<file path="src/rtl/avg_det_pkg.sv">
// Shared types and constants for the averaged-sample threshold detector.
package avg_det_pkg;

  localparam int AVG_DET_WIDTH     = 8;
  localparam int AVG_DET_CNT_WIDTH = 8;
  localparam int PERSIST_CNT_W     = 4;

  typedef enum logic [1:0] {
    ST_BELOW   = 2'd0,
    ST_PEND_UP = 2'd1,
    ST_ABOVE   = 2'd2,
    ST_PEND_DN = 2'd3
  } det_state_e;

  // The level flag stays high while a fall is still pending.
  function automatic logic is_high_side(input det_state_e s);
    return (s == ST_ABOVE) || (s == ST_PEND_DN);
  endfunction

endpackage

</file>
<file path="src/rtl/sat_counter.sv">
// Saturating up-counter: clear takes effect first, then the increment, no wrap.
module sat_counter
  import avg_det_pkg::*;
#(
  parameter int CNT_WIDTH = AVG_DET_CNT_WIDTH
) (
  input  logic                 clk,
  input  logic                 rst_n,
  input  logic                 inc,
  input  logic                 clr,
  output logic [CNT_WIDTH-1:0] count
);

  localparam logic [CNT_WIDTH-1:0] CNT_MAX = {CNT_WIDTH{1'b1}};

  logic [CNT_WIDTH-1:0] count_q;
  logic [CNT_WIDTH-1:0] count_d;
  logic [CNT_WIDTH-1:0] base;

  always_comb begin
    base    = clr ? '0 : count_q;
    count_d = base;
    if (inc && (base != CNT_MAX)) begin
      count_d = base + 1'b1;
    end
  end

  always_ff @(posedge clk or negedge rst_n) begin
    if (!rst_n) begin
      count_q <= '0;
    end else begin
      count_q <= count_d;
    end
  end

  assign count = count_q;

endmodule

</file>
<file path="src/rtl/avg_threshold_detector.sv">
// Hysteresis threshold detector with persistence filter, event pulses and a
// saturating rise counter. Define AVG_DET_PEAK_HOLD_EN to add the peak-hold output.
module avg_threshold_detector
  import avg_det_pkg::*;
#(
  parameter int WIDTH     = AVG_DET_WIDTH,
  parameter int PERSIST   = 3,
  parameter int CNT_WIDTH = AVG_DET_CNT_WIDTH
) (
  input  logic                 clk,
  input  logic                 rst_n,
  input  logic                 ena,
  input  logic [WIDTH-1:0]     sample,
  input  logic                 sample_valid,
  input  logic [WIDTH-1:0]     thr_hi,
  input  logic [WIDTH-1:0]     thr_lo,
  input  logic                 clear,
  output logic                 above,
  output logic                 rise_pulse,
  output logic                 fall_pulse,
`ifdef AVG_DET_PEAK_HOLD_EN
  output logic [CNT_WIDTH-1:0] event_count,
  output logic [WIDTH-1:0]     peak
`else
  output logic [CNT_WIDTH-1:0] event_count
`endif
);

  // PERSIST is expected to lie in 1..15 so it fits the persistence counter.
  localparam logic [PERSIST_CNT_W-1:0] PERSIST_TGT = PERSIST_CNT_W'(PERSIST);

  det_state_e               state_q, state_d;
  logic [PERSIST_CNT_W-1:0] pcnt_q, pcnt_d;
  logic [PERSIST_CNT_W-1:0] pcnt_inc;
  logic                     above_q;
  logic                     rise_q, rise_d;
  logic                     fall_q, fall_d;
  logic                     accept;
  logic                     qual_hi, qual_lo;

  assign accept   = ena & sample_valid;
  assign qual_hi  = (sample >= thr_hi);
  assign qual_lo  = (sample <= thr_lo);
  assign pcnt_inc = pcnt_q + 1'b1;

  // The resting states hold pcnt at zero, so the resting and pending states
  // share one count-and-compare path; PERSIST=1 commits straight from rest.
  always_comb begin
    state_d = state_q;
    pcnt_d  = pcnt_q;
    rise_d  = 1'b0;
    fall_d  = 1'b0;
    if (accept) begin
      case (state_q)
        ST_BELOW, ST_PEND_UP: begin
          if (qual_hi) begin
            if (pcnt_inc == PERSIST_TGT) begin
              state_d = ST_ABOVE;
              pcnt_d  = '0;
              rise_d  = 1'b1;
            end else begin
              state_d = ST_PEND_UP;
              pcnt_d  = pcnt_inc;
            end
          end else begin
            state_d = ST_BELOW;
            pcnt_d  = '0;
          end
        end
        ST_ABOVE, ST_PEND_DN: begin
          if (qual_lo) begin
            if (pcnt_inc == PERSIST_TGT) begin
              state_d = ST_BELOW;
              pcnt_d  = '0;
              fall_d  = 1'b1;
            end else begin
              state_d = ST_PEND_DN;
              pcnt_d  = pcnt_inc;
            end
          end else begin
            state_d = ST_ABOVE;
            pcnt_d  = '0;
          end
        end
        default: begin
          state_d = ST_BELOW;
          pcnt_d  = '0;
        end
      endcase
    end
  end

  always_ff @(posedge clk or negedge rst_n) begin
    if (!rst_n) begin
      state_q <= ST_BELOW;
      pcnt_q  <= '0;
      above_q <= 1'b0;
      rise_q  <= 1'b0;
      fall_q  <= 1'b0;
    end else begin
      state_q <= state_d;
      pcnt_q  <= pcnt_d;
      above_q <= is_high_side(state_d);
      rise_q  <= rise_d;
      fall_q  <= fall_d;
    end
  end

  assign above      = above_q;
  assign rise_pulse = rise_q;
  assign fall_pulse = fall_q;

  sat_counter #(
    .CNT_WIDTH(CNT_WIDTH)
  ) u_event_cnt (
    .clk  (clk),
    .rst_n(rst_n),
    .inc  (rise_d),
    .clr  (clear),
    .count(event_count)
  );

`ifdef AVG_DET_PEAK_HOLD_EN
  logic [WIDTH-1:0] peak_q, peak_d;

  // Clear resets the running max before the same-cycle sample is considered.
  always_comb begin
    peak_d = clear ? '0 : peak_q;
    if (accept && (sample > peak_d)) begin
      peak_d = sample;
    end
  end

  always_ff @(posedge clk or negedge rst_n) begin
    if (!rst_n) begin
      peak_q <= '0;
    end else begin
      peak_q <= peak_d;
    end
  end

  assign peak = peak_q;
`endif

endmodule

</file>
<file path="config.mk">
export PLATFORM = ihp-sg13g2
export DESIGN_NAME = avg_threshold_detector
export DESIGN_NICKNAME = d
export VERILOG_FILES = /design/src/rtl/avg_det_pkg.sv /design/src/rtl/sat_counter.sv /design/src/rtl/avg_threshold_detector.sv
export SDC_FILE = /design/constraint.sdc
export NUM_CORES = 1
export LEC_CHECK = 0
export BUFFER_PORTS_ARGS = -buffer_cell sg13g2_buf_2
export CAP_MARGIN = 30
export CORE_ASPECT_RATIO = 1.75
export CORE_UTILIZATION = 28
export CTS_CLUSTER_DIAMETER = 50
export DETAILED_ROUTE_END_ITERATION = 8
export SETUP_SLACK_MARGIN = 0.1
export SYNTH_ARGS = -nofsm -noshare
export SYNTH_HDL_FRONTEND = slang
export SYNTH_HIERARCHICAL = 1
export SYNTH_SLANG_ARGS = --single-unit
export TNS_END_PERCENT = 100
</file>
<file path="constraint.sdc">
create_clock -name clk -period 2.3 [get_ports clk]
set_clock_uncertainty 0.2 [all_clocks]
set_input_delay 0.115 -clock clk [delete_from_list [all_inputs] [get_ports clk]]
set_output_delay 0.115 -clock clk [all_outputs]
set_load 0.01 [all_outputs]
</file>
After elaboration in Yosys (flattened, before gate mapping):

Index checks and enable logic that the tools add are counted.

* $add $sub $neg: 2
* multipliers: 0
* div/mod/pow operators: 0
* order comparisons: 2
* eq/ne operators: 7
* shifts and indexed selects: 0
* multiplexer cells: 19
* bitwise operators: 1
* reduce and logical (&&, ||, !) cells: 5

Operator list (count)
* 2-to-1 mux 8 bit: 2
* 2-to-1 mux 4 bit: 3
* 2-to-1 mux 2 bit: 5
* adder 8 x 1 -> 8 bit (second input constant): 1
* equality test 2 bit (second input constant): 4
* >= comparator 8 bit: 1
* <= comparator 8 bit: 1
* inequality test 8 bit (second input constant): 1
* case mux 4 bit (2 select lines): 1
* 2-to-1 mux 1 bit: 7
* adder 4 x 1 -> 4 bit (second input constant): 1
* equality test 4 x 2 -> 1 bit (second input constant): 1
* case mux 2 bit (2 select lines): 1
* OR reduction 2 bit: 2
* equality test 2 x 1 -> 1 bit (second input constant): 1
* logical NOT 2 bit: 1
* bitwise AND 1 bit: 1
* logical AND 1 bit: 1
* logical OR 1 bit: 1

* bits in registers: 17
* latch bits: 0
* bits in writable memories: 0
* ROM bits: 0
* input bits: 29
* output and inout bits: 11
* memories kept: 0

Logic depth before layout (Yosys ltp):

Gate-level depths: netlist of run 1.

* depth in word-level cells: 8
* gate-level depth with buffers: 11
* gate-level depth less buffers: 10

By module:

The synthesis of run 1 kept the hierarchy.

By module, submodules not included
* avg_threshold_detector: times used 1, cells an instance 98, area an instance 1204.6 um2, seq. area each 342.9 um2
* sat_counter: times used 1, cells an instance 44, area an instance 731.2 um2, seq. area each 391.9 um2

Least setup slack after synthesis of run 1:

Ideal clock, no wire load.

* kind: input to register
* start point: in sample[5]
* end point: reg u_event_cnt.count_q[5], in the netlist u_event_cnt/count[5]
* library setup time: 0.127 ns
* data arrival time: 1.258 ns
* data required time: 1.973 ns
* slack: 0.715 ns
* stages: 11
* path buffers: 1
* path through: nor2b_1 -> nor2_1 -> a221oi_1 -> a21o_1 -> nand2_1 -> nor2_1 -> nand4_1 -> buf_2 -> or2_1 -> o21ai_1 -> a21oi_1

* word-level cells in the longest chain between the ends: 6

RTL lines
* start: declaration: line avg_threshold_detector.sv:13 `input logic [WIDTH-1:0] sample,`
* >= comparator 8 bit: line avg_threshold_detector.sv:42 `assign qual_hi = (sample >= thr_hi);`
* 2-to-1 mux 1 bit: line avg_threshold_detector.sv:56 `if (qual_hi) begin`
* 2-to-1 mux 1 bit: line avg_threshold_detector.sv:54 `case (state_q)`
* 2-to-1 mux 1 bit: line avg_threshold_detector.sv:53 `if (accept) begin`
* via rise_d: line avg_threshold_detector.sv:36 `logic rise_q, rise_d;`
* logical AND 1 bit: line sat_counter.sv:23 `if (inc && (base != CNT_MAX)) begin`
* 2-to-1 mux 8 bit: line sat_counter.sv:23
* via u_event_cnt.count_d[5]: line sat_counter.sv:17 `logic [CNT_WIDTH-1:0] count_d;`
* end signal: assignment: line sat_counter.sv:32 `count_q <= count_d;`
* end: declaration: line sat_counter.sv:16 `logic [CNT_WIDTH-1:0] count_q;`

The timed path passes the listed nets, and every way through them passes these cells.
A chain may end at the register's enable or synchronous reset.

Final worst setup path of run 1:

* start point: in ena
* end point: reg u_event_cnt.count_q[6], in the netlist u_event_cnt/count[6]

* word-level cells in the longest chain between the ends: 4

RTL lines
* start: declaration: line avg_threshold_detector.sv:12 `input logic ena,`
* bitwise AND 1 bit: line avg_threshold_detector.sv:41 `assign accept = ena & sample_valid;`
* 2-to-1 mux 1 bit: line avg_threshold_detector.sv:53
* via rise_d: line avg_threshold_detector.sv:36
* logical AND 1 bit: line sat_counter.sv:23
* 2-to-1 mux 8 bit: line sat_counter.sv:23
* via u_event_cnt.count_d[6]: line sat_counter.sv:17

The timed path passes the listed nets, and every way through them passes these cells.

==> flow_summary.toml, run 1 <==
[final_layout]
fin_nets = 222
area.growth.synth_to_final_pct = 26.3
antenna_cells = 0
multi_input_area_um2 = 1150
drive_above_1_share = 0.250
nFillCells = 444
ff_latch_area_um2 = 735

[clock_network]
clock-sinks = 15
cts_inserted_buffers = 5
clk_pin_slew_worst_paths_ns = 0.03
clockBufferDepth = 2
htreeDepth = 2
cts_resized = 0
clk_latency_ns = 0.18
cts_root_buffer = "buf_4"
cts_tree = "built"

[global_route]
grt_max_degree = 9
grt_antenna_before_repair = 0
grt_pass1_vias = 1118
track_usage = 0.0441
grt_pass1_wl_um = 6730
grt-ovfl-total = 0

[route]
ant_nets = 0
drtIter0Drc = 46
viasPerCell = 5.69
drt_wl_total_um = 4270
wire_per_inst_um = 22.2
firstDrtPassIters = 4
drcViolationCount = 0
vias = 1092

[die]
dieArea_um2 = 14200
die_h_um = 145
num_io_pins = 40
row_count = 28
dieWidth_um = 97.9
start_util = 0.293
n_tap_cell = 0
core-area_um2 = 6600

[synthesis]
synth_seq_area_share = 0.380
synth_area_um2 = 1940
synth_comb_area_leader = "simple AND/OR/NAND/NOR gates"
synthSimpleGateAreaFrac = 0.396
synth_cell_type_count = 26
syn_avg_cell_area_um2 = 13.6
synthMuxAreaShare = 0
synth_warnings = 4
synth_seq_cells = 15
synth_compound_area_frac = 0.137
synth-xor-area-share = 0.0600
synthesis.nets = 171
syn_inst = 142

[outcome]
status = "complete, no violations"

[placed_design]
io_buffers = 39
dp_hpwl_um = 3490
gp_congestion = 0.543
place_ws_ns = 0.282

[critical_path]
critPathCaptureType = "flip-flop"
crit_type = "input port to flip-flop"
worstPathArrival_ns = 1.80
cp_max_fo = 8
critPathLaunchType = "input port"
r2r_slack_ns = 0.63
required_ns = 2.15

[run]
cap_violations = 0

[pwr]
leakage_nw = 268
ir_drop_uv = 2470
power_density_nw_per_um2 = 296

[timing]
rsz0062_at_grt = "false"
fin_crit_sh = 0.844
slew_headroom = 0.903
worst_slack_ns = 0.358
hold_violations = 0
fin_hold_ws_ns = 0.0822
fmax_mhz = 515
setup_tns_ns = 0
drv_slew = 0
setup_viol = 0
fin_crit_ns = 1.94
tightest_slew_ns = 0.244
fanout_violations = 0

[hold_path]
hold_class = "input port to flip-flop"
==> cell usage in the layout, fill, tap and decap left out <==
cell	count
nand2b_1	14
or2_1	1
nor4_1	4
buf_2	39
a21o_1	1
o21ai_1	11
or4_1	1
nor4_2	1
xor2_1	5
or3_1	2
dlygate4sd3_1	4
nor3_2	2
nor2b_1	15
nand2_1	15
nand3_1	3
buf_4	6
nor2_1	10
nor3_1	7
buf_1	2
a22oi_1	3
xnor2_1	3
nand3b_1	1
dfrbpq_1	15
a21oi_1	10
nand4_1	4
inv_1	8
a221oi_1	2
and2_1	3
==> Yosys cell counts <==
cell type	n	area [um^2]
nand4_1	4	43.5
inv_1	7	38.1
nor4_2	1	21.8
or2_1	1	9.07
nor2b_1	15	136
or3_1	2	25.4
nand3_1	3	27.2
xor2_1	5	72.6
nand2_1	15	109
nor3_2	2	32.7
xnor2_1	3	43.5
nor2_1	10	72.6
nand3b_1	1	12.7
a22oi_1	3	32.5
o21ai_1	11	99.8
a21oi_1	10	90.7
or4_1	1	14.5
dfrbpq_1	15	735
buf_1	1	7.26
buf_2	1	9.07
a21o_1	1	12.7
nand2b_1	14	127
and2_1	3	27.2
nor4_1	4	43.5
nor3_1	7	63.5
a221oi_1	2	29.0
==> stage by stage <==
stage	cells	power [mW]	utilization	area (um^2)
CTS	191	0.732	0.368	2430
global route	192	0.764	0.370	2450
global placement	181	0.580	0.346	2290
detailed placement	181	0.582	0.346	2290
finish	192	0.724	0.370	2450
floorplan	142	0.523	-	1940
==> where the power goes <==
part	switching [mW]	internal, mW
logic	0.0721	0.0699
clock network	0.0619	0.0808
registers	0.0301	0.409
==> kinds of logic (layout without fill, tap and decap cells) <==
logic type	after synthesis	in the layout
AO/OA/AOI/OAI	27	27
XOR/XNOR	8	8
buffers and inverters	9	59
flip-flops	15	15
AND/OR/NAND/NOR	83	83
==> final timing paths <==
| check | cells past startpoint | start | endpoint |
|---|---|---|---|
| worst max-delay path | 12 | ena | u_event_cnt/count[6] |
| worst min-delay path | 4 | sample_valid | pcnt_q[3] |
| worst max register to register | 10 | pcnt_q[2] | u_event_cnt/count[6] |
| worst min register to register | 2 | pcnt_q[3] | pcnt_q[3] |
| max in group asynchronous | 3 | rst_n | u_event_cnt/count[6] |
| min in group asynchronous | 2 | rst_n | u_event_cnt/count[4] |
==> routing by layer <==
| layer | global-route usage | wire length (um) | up-vias |
|---|---|---|---|
| Metal1 | - | - | 603 |
| Metal2 | 0.111 | 2320 | 473 |
| Metal3 | 0.0695 | 1880 | 16 |
| Metal4 | 0 | 63 | 0 |
| Metal5 | 0 | 0 | - |
==> area by class of cell <==
type                    instances  area share
clock buffers                   5      0.0297
clock inverters                 1     0.00223
repair buffers                 46       0.183
flip-flops and latches         15       0.300
multi-input cells             118       0.469
inverters                       7      0.0156
==> timing repair <==
item	in CTS	in global routing
endpoints found under the setup margin	0	5
hold buffers	4	0
setup buffers	0	1
hold endpoints to repair	11	0
==> critical path: stages <==
cell	delay, ns
dlygate4sd3_1	0.35
buf_2	0.08
nand2_1	0.15
nor2_1	0.11
nor2b_1	0.17
nand2_1	0.09
nor2_1	0.22
nand4_1	0.15
buf_4	0.13
nor2_1	0.10
nor2_1	0.06
nor3_1	0.09
==> state kept, by name (all words and copies together), names as in the netlist <==
name and flops:
fall_pulse 1, u_event_cnt/count 8, above 1, rise_pulse 1, pcnt_q 4
Note: power is estimated with default switching activity, not from simulation.
==> run 2, diff against run 1 <==
==> constraint.sdc (replaced) <==
create_clock -name clk -period 2 [get_ports clk]
set_clock_uncertainty 0.2 [all_clocks]
set_input_delay 0.1 -clock clk [delete_from_list [all_inputs] [get_ports clk]]
set_output_delay 0.1 -clock clk [all_outputs]
set_load 0.01 [all_outputs]
==> run 2 against run 1 <==
Compared with the run above:
- die area unchanged
- power increased by 15%
- final cell count increased by 0.52%
- sequential share of layout area decreased by 0.067 points
- first-iteration DRC count increased by 57%
- critical path type unchanged
- largest power group unchanged
==> flow_summary.toml, run 2 (same netlist as run 1, synthesis figures left out) <==
[placed_design]
placedCellCount = 183
place_ws_ns = 0.305
dp_hpwl_um = 3450
io_buffers = 39
gp_congestion = 0.541

[die]
row_count = 28
dieArea_um2 = 14200
core-area_um2 = 6600
n_tap_cell = 0
num_io_pins = 40
start_util = 0.293
die_h_um = 145
dieWidth_um = 97.9

[critical_path]
cp_max_fo = 8
critPathLaunchType = "input port"
r2r_cells = 10
required_ns = 1.86
worstPathArrival_ns = 1.60
critPathCaptureType = "flip-flop"
crit_type = "input port to flip-flop"

[global_route]
track_usage = 0.0429
grt_pass1_wl_um = 6540
grt_max_degree = 9
top_usage_layer = "Metal2"
grt_pass1_vias = 1056
gr-usage-metal3 = 0.0645
grt-ovfl-total = 0
grt_util_metal2 = 0.112
use_metal4 = 0
grt_antenna_before_repair = 0

[route]
vias = 1125
drtIter0Drc = 72
firstDrtPassIters = 4
drt_wl_total_um = 4200
ant_nets = 0
wire_per_inst_um = 21.8
drcViolationCount = 0
viasPerCell = 5.83

[final_layout]
drive_above_1_share = 0.254
fin_nets = 223
antenna_cells = 0
layout_commonest_cell = "buf_2"
final_cells = 193
layout_common_cells = "buf_2 (40), nor2b_1 (15), dfrbpq_1 (15)"
largest_reg_flops = 8
area.growth.synth_to_final_pct = 26.6

[timing]
drv_slew = 0
fin_crit_ns = 1.74
fmax_mhz = 574
setup_viol = 0
worst_slack_ns = 0.259
fanout_violations = 0
hold_violations = 0
slew_headroom = 0.915
tightest_slew_ns = 0.214
rsz0062_at_grt = "false"
setup_tns_ns = 0
fin_crit_sh = 0.871

[clock_network]
htreeDepth = 2
clk_latency_ns = 0.18
cts_tree = "built"
cts_root_buffer = "buf_4"
clock-sinks = 15
postCtsSetupRepairBufs = 0
clockBufferDepth = 2
clk_pin_slew_worst_paths_ns = 0.04
cts_inserted_buffers = 5

[pwr]
pwr-share-clk = 0.195
p_sw_uw = 190
ir_drop_uv = 1000
power_density_nw_per_um2 = 340
internal_power_uw = 644
netSwitchingFraction = 0.228
p_total_uw = 834
pwr-share-comb = 0.199
seq_power_share = 0.606
leakage_nw = 264

[outcome]
status = "complete, no violations"

[run]
cap_violations = 0

[hold_path]
hold_class = "input port to flip-flop"
hold_depth = 4
==> run 2: cell types whose count changed in the layout (fill, tap and decap cells not counted), sizes merged <==
cell  change
buf       +1
==> run 2: layout make-up <==
| type | count | area, um^2 |
|---|---|---|
| multi-input cells | 118 | 1150 |
| repair buffers | 47 | 450 |
| inverters | 7 | 38.1 |
| flip-flops and latches | 15 | 735 |
| clock inverters | 1 | 5.44 |
| fillers | 454 | 4150 |
| clock buffers | 5 | 72.6 |
==> run 2: worst paths after layout <==
check / start / to / slack, ns
min in group asynchronous: rst_n / u_event_cnt/count[5] / 0.33
min: ena / pcnt_q[3] / 0.008
max: sample_valid / u_event_cnt/count[5] / 0.26
min reg2reg: pcnt_q[3] / pcnt_q[3] / 0.11
max reg2reg: pcnt_q[2] / u_event_cnt/count[5] / 0.44
max in group asynchronous: rst_n / pcnt_q[3] / 0.99
==> run 2: what timing repair did <==
action	4_1_cts	5_1_grt
hold endpoints to repair	11	0
hold buffers	4	0
gates resized for setup	0	2
setup endpoints to repair	0	5
==> run 2: per-layer routing <==
layer,vias to the layer above,wire length (um),share of wire
Metal1,607,-,-
Metal2,498,2250,0.54
Metal3,20,1890,0.45
Metal4,0,68,0.016
Metal5,-,0,0
==> run 2: through the flow <==
stage	instance area, um^2	utilization	hold slack [ns]
final	2450	0.371	0.00843
after global routing	2450	0.371	0.0235
after floorplan	1940	-	-0.00299
after global placement	2300	0.349	0.0821
after detailed placement	2300	0.349	0.0828
after CTS	2450	0.370	0.0511
==> run 2: power groups by stage <==
stage | registers (mW) | clock network, mW | logic, mW
6_report | 0.505 | 0.163 | 0.166
5_1_grt | 0.513 | 0.184 | 0.188
4_1_cts | 0.507 | 0.170 | 0.166
3_5_place_dp | 0.511 | 0 | 0.159
3_3_place_gp | 0.511 | 0 | 0.157
2_1_floorplan | 0.502 | 0 | 0.0998
==> run 2: worst max-delay path: stages <==
cell and delay (ns):
dlygate4sd3_1 0.35, buf_2 0.08, nand2_2 0.10, nor2_1 0.10, nor2b_1 0.16, nand2_1 0.09, nor2_1 0.08, nand4_1 0.12
buf_2 0.13, or2_1 0.12, o21ai_1 0.08, a21oi_1 0.07
==> run 3, diff against run 2 <==
--- a/config.mk
+++ b/config.mk
@@ -7,10 +7,12 @@
 export LEC_CHECK = 0
 export BUFFER_PORTS_ARGS = -buffer_cell sg13g2_buf_2
 export CAP_MARGIN = 30
-export CORE_ASPECT_RATIO = 1.75
-export CORE_UTILIZATION = 28
+export CORE_AREA = 18 18 81 84
 export CTS_CLUSTER_DIAMETER = 50
 export DETAILED_ROUTE_END_ITERATION = 8
+export DIE_AREA = 0 0 99 102
+export PLACE_DENSITY = 0.78
+export RECOVER_POWER = 25
 export SETUP_SLACK_MARGIN = 0.1
 export SYNTH_ARGS = -nofsm -noshare
 export SYNTH_HDL_FRONTEND = slang
==> run 3 against run 2 <==
Compared with the run above:
- combinational power barely moved
- count of clock-buffer cells in the layout did not move
- final cell count did not move
- register-to-register slack improved by 0.02 ns
- wire length fell by 4.3%
- global-route usage rose by 1.4 points
- non-clock buffer count did not move
- sequential power barely moved
- via count fell by 1.9%
- die area fell by 29%
- flip-flop and latch count did not move
- worst hold slack improved by 0.050 ns
- critical path type is now flip-flop to flip-flop
- largest power group unchanged
==> flow_summary.toml, run 3 (same netlist as run 1, synthesis figures left out) <==
[clock_network]
htreeDepth = 2
clock-sinks = 15
cts_resized = 0
cts_tree = "built"
clockBufferDepth = 2
cts_root_buffer = "buf_2"
cts_inserted_buffers = 5
clk_pin_slew_worst_paths_ns = 0.05
clk_latency_ns = 0.18

[timing]
rsz0062_at_grt = "false"
setup_tns_ns = 0
slew_headroom = 0.911
fin_crit_sh = 0.772
fin_crit_ns = 1.54
fmax_mhz = 647
drv_slew = 0
setup_viol = 0
tightest_slew_ns = 0.222
hold_violations = 0
fanout_violations = 0

[pwr]
ir_drop_uv = 4350
leakage_nw = 110
power_density_nw_per_um2 = 324

[route]
wire_per_inst_um = 20.8
dr_wl_metal3_um = 1640
drcViolationCount = 0
ant_nets = 0
drt_wl_total_um = 4020
wl_metal2_um = 2270
routed.top_layer = "Metal4"
firstDrtPassIters = 4
viasPerCell = 5.72
drtIter0Drc = 82
vias = 1104
route.metal4.wl_um = 110

[critical_path]
required_ns = 1.86
crit_slowest_cell = "dfrbpq_1"
critPathCaptureType = "flip-flop"
path_cells = "nor2_1 > nand2_1 > nor2b_1 > nand2_1 > nor2_1 > nand4_1 > buf_4 > or2_1 > o21ai_1 > a21oi_1"
cp_max_fo = 8
crit_type = "flip-flop to flip-flop"
critPathLaunchType = "flip-flop"
cp_slowest_stage_delay_ns = 0.21
worstPathArrival_ns = 1.40

[final_layout]
layout_commonest_cell = "buf_2"
final_cell_area_um2 = 2420
nFillCells = 232
drive_above_1_share = 0.228
largest_reg_flops = 8
final_cells = 193
area.growth.synth_to_final_pct = 24.9
layout_common_cells = "buf_2 (40), nand2_1 (15), nor2b_1 (15), dfrbpq_1 (15), nand2b_1 (14)"
antenna_cells = 0
fin_nets = 223

[die]
dieWidth_um = 99
dieArea_um2 = 10100
die_h_um = 102
start_util = 0.483
n_tap_cell = 0
core-area_um2 = 4010
num_io_pins = 40
row_count = 17

[global_route]
grt-ovfl-total = 0
grt_max_degree = 9
grt_antenna_before_repair = 0
grt_pass1_wl_um = 6550
track_usage = 0.0571
grt_pass1_vias = 1109

[outcome]
status = "complete, no violations"

[placed_design]
place_area_um2 = 2300
io_buffers = 39
dp_hpwl_um = 3330
gp_congestion = 0.554
placedCellCount = 182

[run]
cap_violations = 0

[hold_path]
hold_class = "input port to flip-flop"
run 3: final timing paths:
kind                       slack [ns]                    to  depth (start not counted)                  from
max                              0.46  u_event_cnt/count[5]                         10             pcnt_q[2]
min                              0.06             pcnt_q[3]                          4          sample_valid
max reg2reg                      0.46  u_event_cnt/count[5]                         10             pcnt_q[2]
min reg2reg                      0.11  u_event_cnt/count[7]                          2  u_event_cnt/count[7]
max in group asynchronous        0.88  u_event_cnt/count[4]                          3                 rst_n
min in group asynchronous        0.43             pcnt_q[1]                          2                 rst_n
run 3: where the power goes:
group	switching [mW]	internal, mW
Sequential	0.0345	0.469
Clock	0.0651	0.0508
Combinational	0.0847	0.0801
run 3: through the flow:
step           setup WS, ns  power [mW]   util  hold WS [ns]
6_report              0.455       0.784  0.603        0.0585
3_5_place_dp          0.154       0.668  0.572        0.0775
2_1_floorplan         0.430       0.602      -      -0.00299
3_3_place_gp          0.229       0.661  0.572        0.0693
5_1_grt               0.249       0.830  0.603        0.0584
4_1_cts               0.294       0.789  0.601        0.0501
run 3: layout make-up:
cell class / instances / area (um^2) / share of cell area
multi-input combinational: 118 / 1150 / 0.474
sequential: 15 / 735 / 0.304
timing repair buffer: 47 / 448 / 0.185
clock buffer: 5 / 45.4 / 0.0188
inverter: 7 / 38.1 / 0.0158
clock inverter: 1 / 5.44 / 0.00225
run 3: what timing repair did:
action | 4_1_cts | 5_1_grt
endpoints found under the hold margin | 11 | 0
endpoints found under the setup margin | 0 | 2
hold buffers | 4 | 0
setup buffers | 0 | 1
run 3: metal layers:
layer | vias up | GRT usage
Metal3 | 18 | 0.0844
Metal1 | 603 | -
Metal4 | 0 | 0.00141
Metal2 | 483 | 0.149
Metal5 | - | 0
run 3: worst max-delay path, delay by kind of cell, from the launching register on:
kind	cells	cell delay [ns]
AO/OA/AOI/OAI	2	0.17
buffers and inverters	1	0.13
flip-flops	1	0.21
AND/OR/NAND/NOR	7	0.72
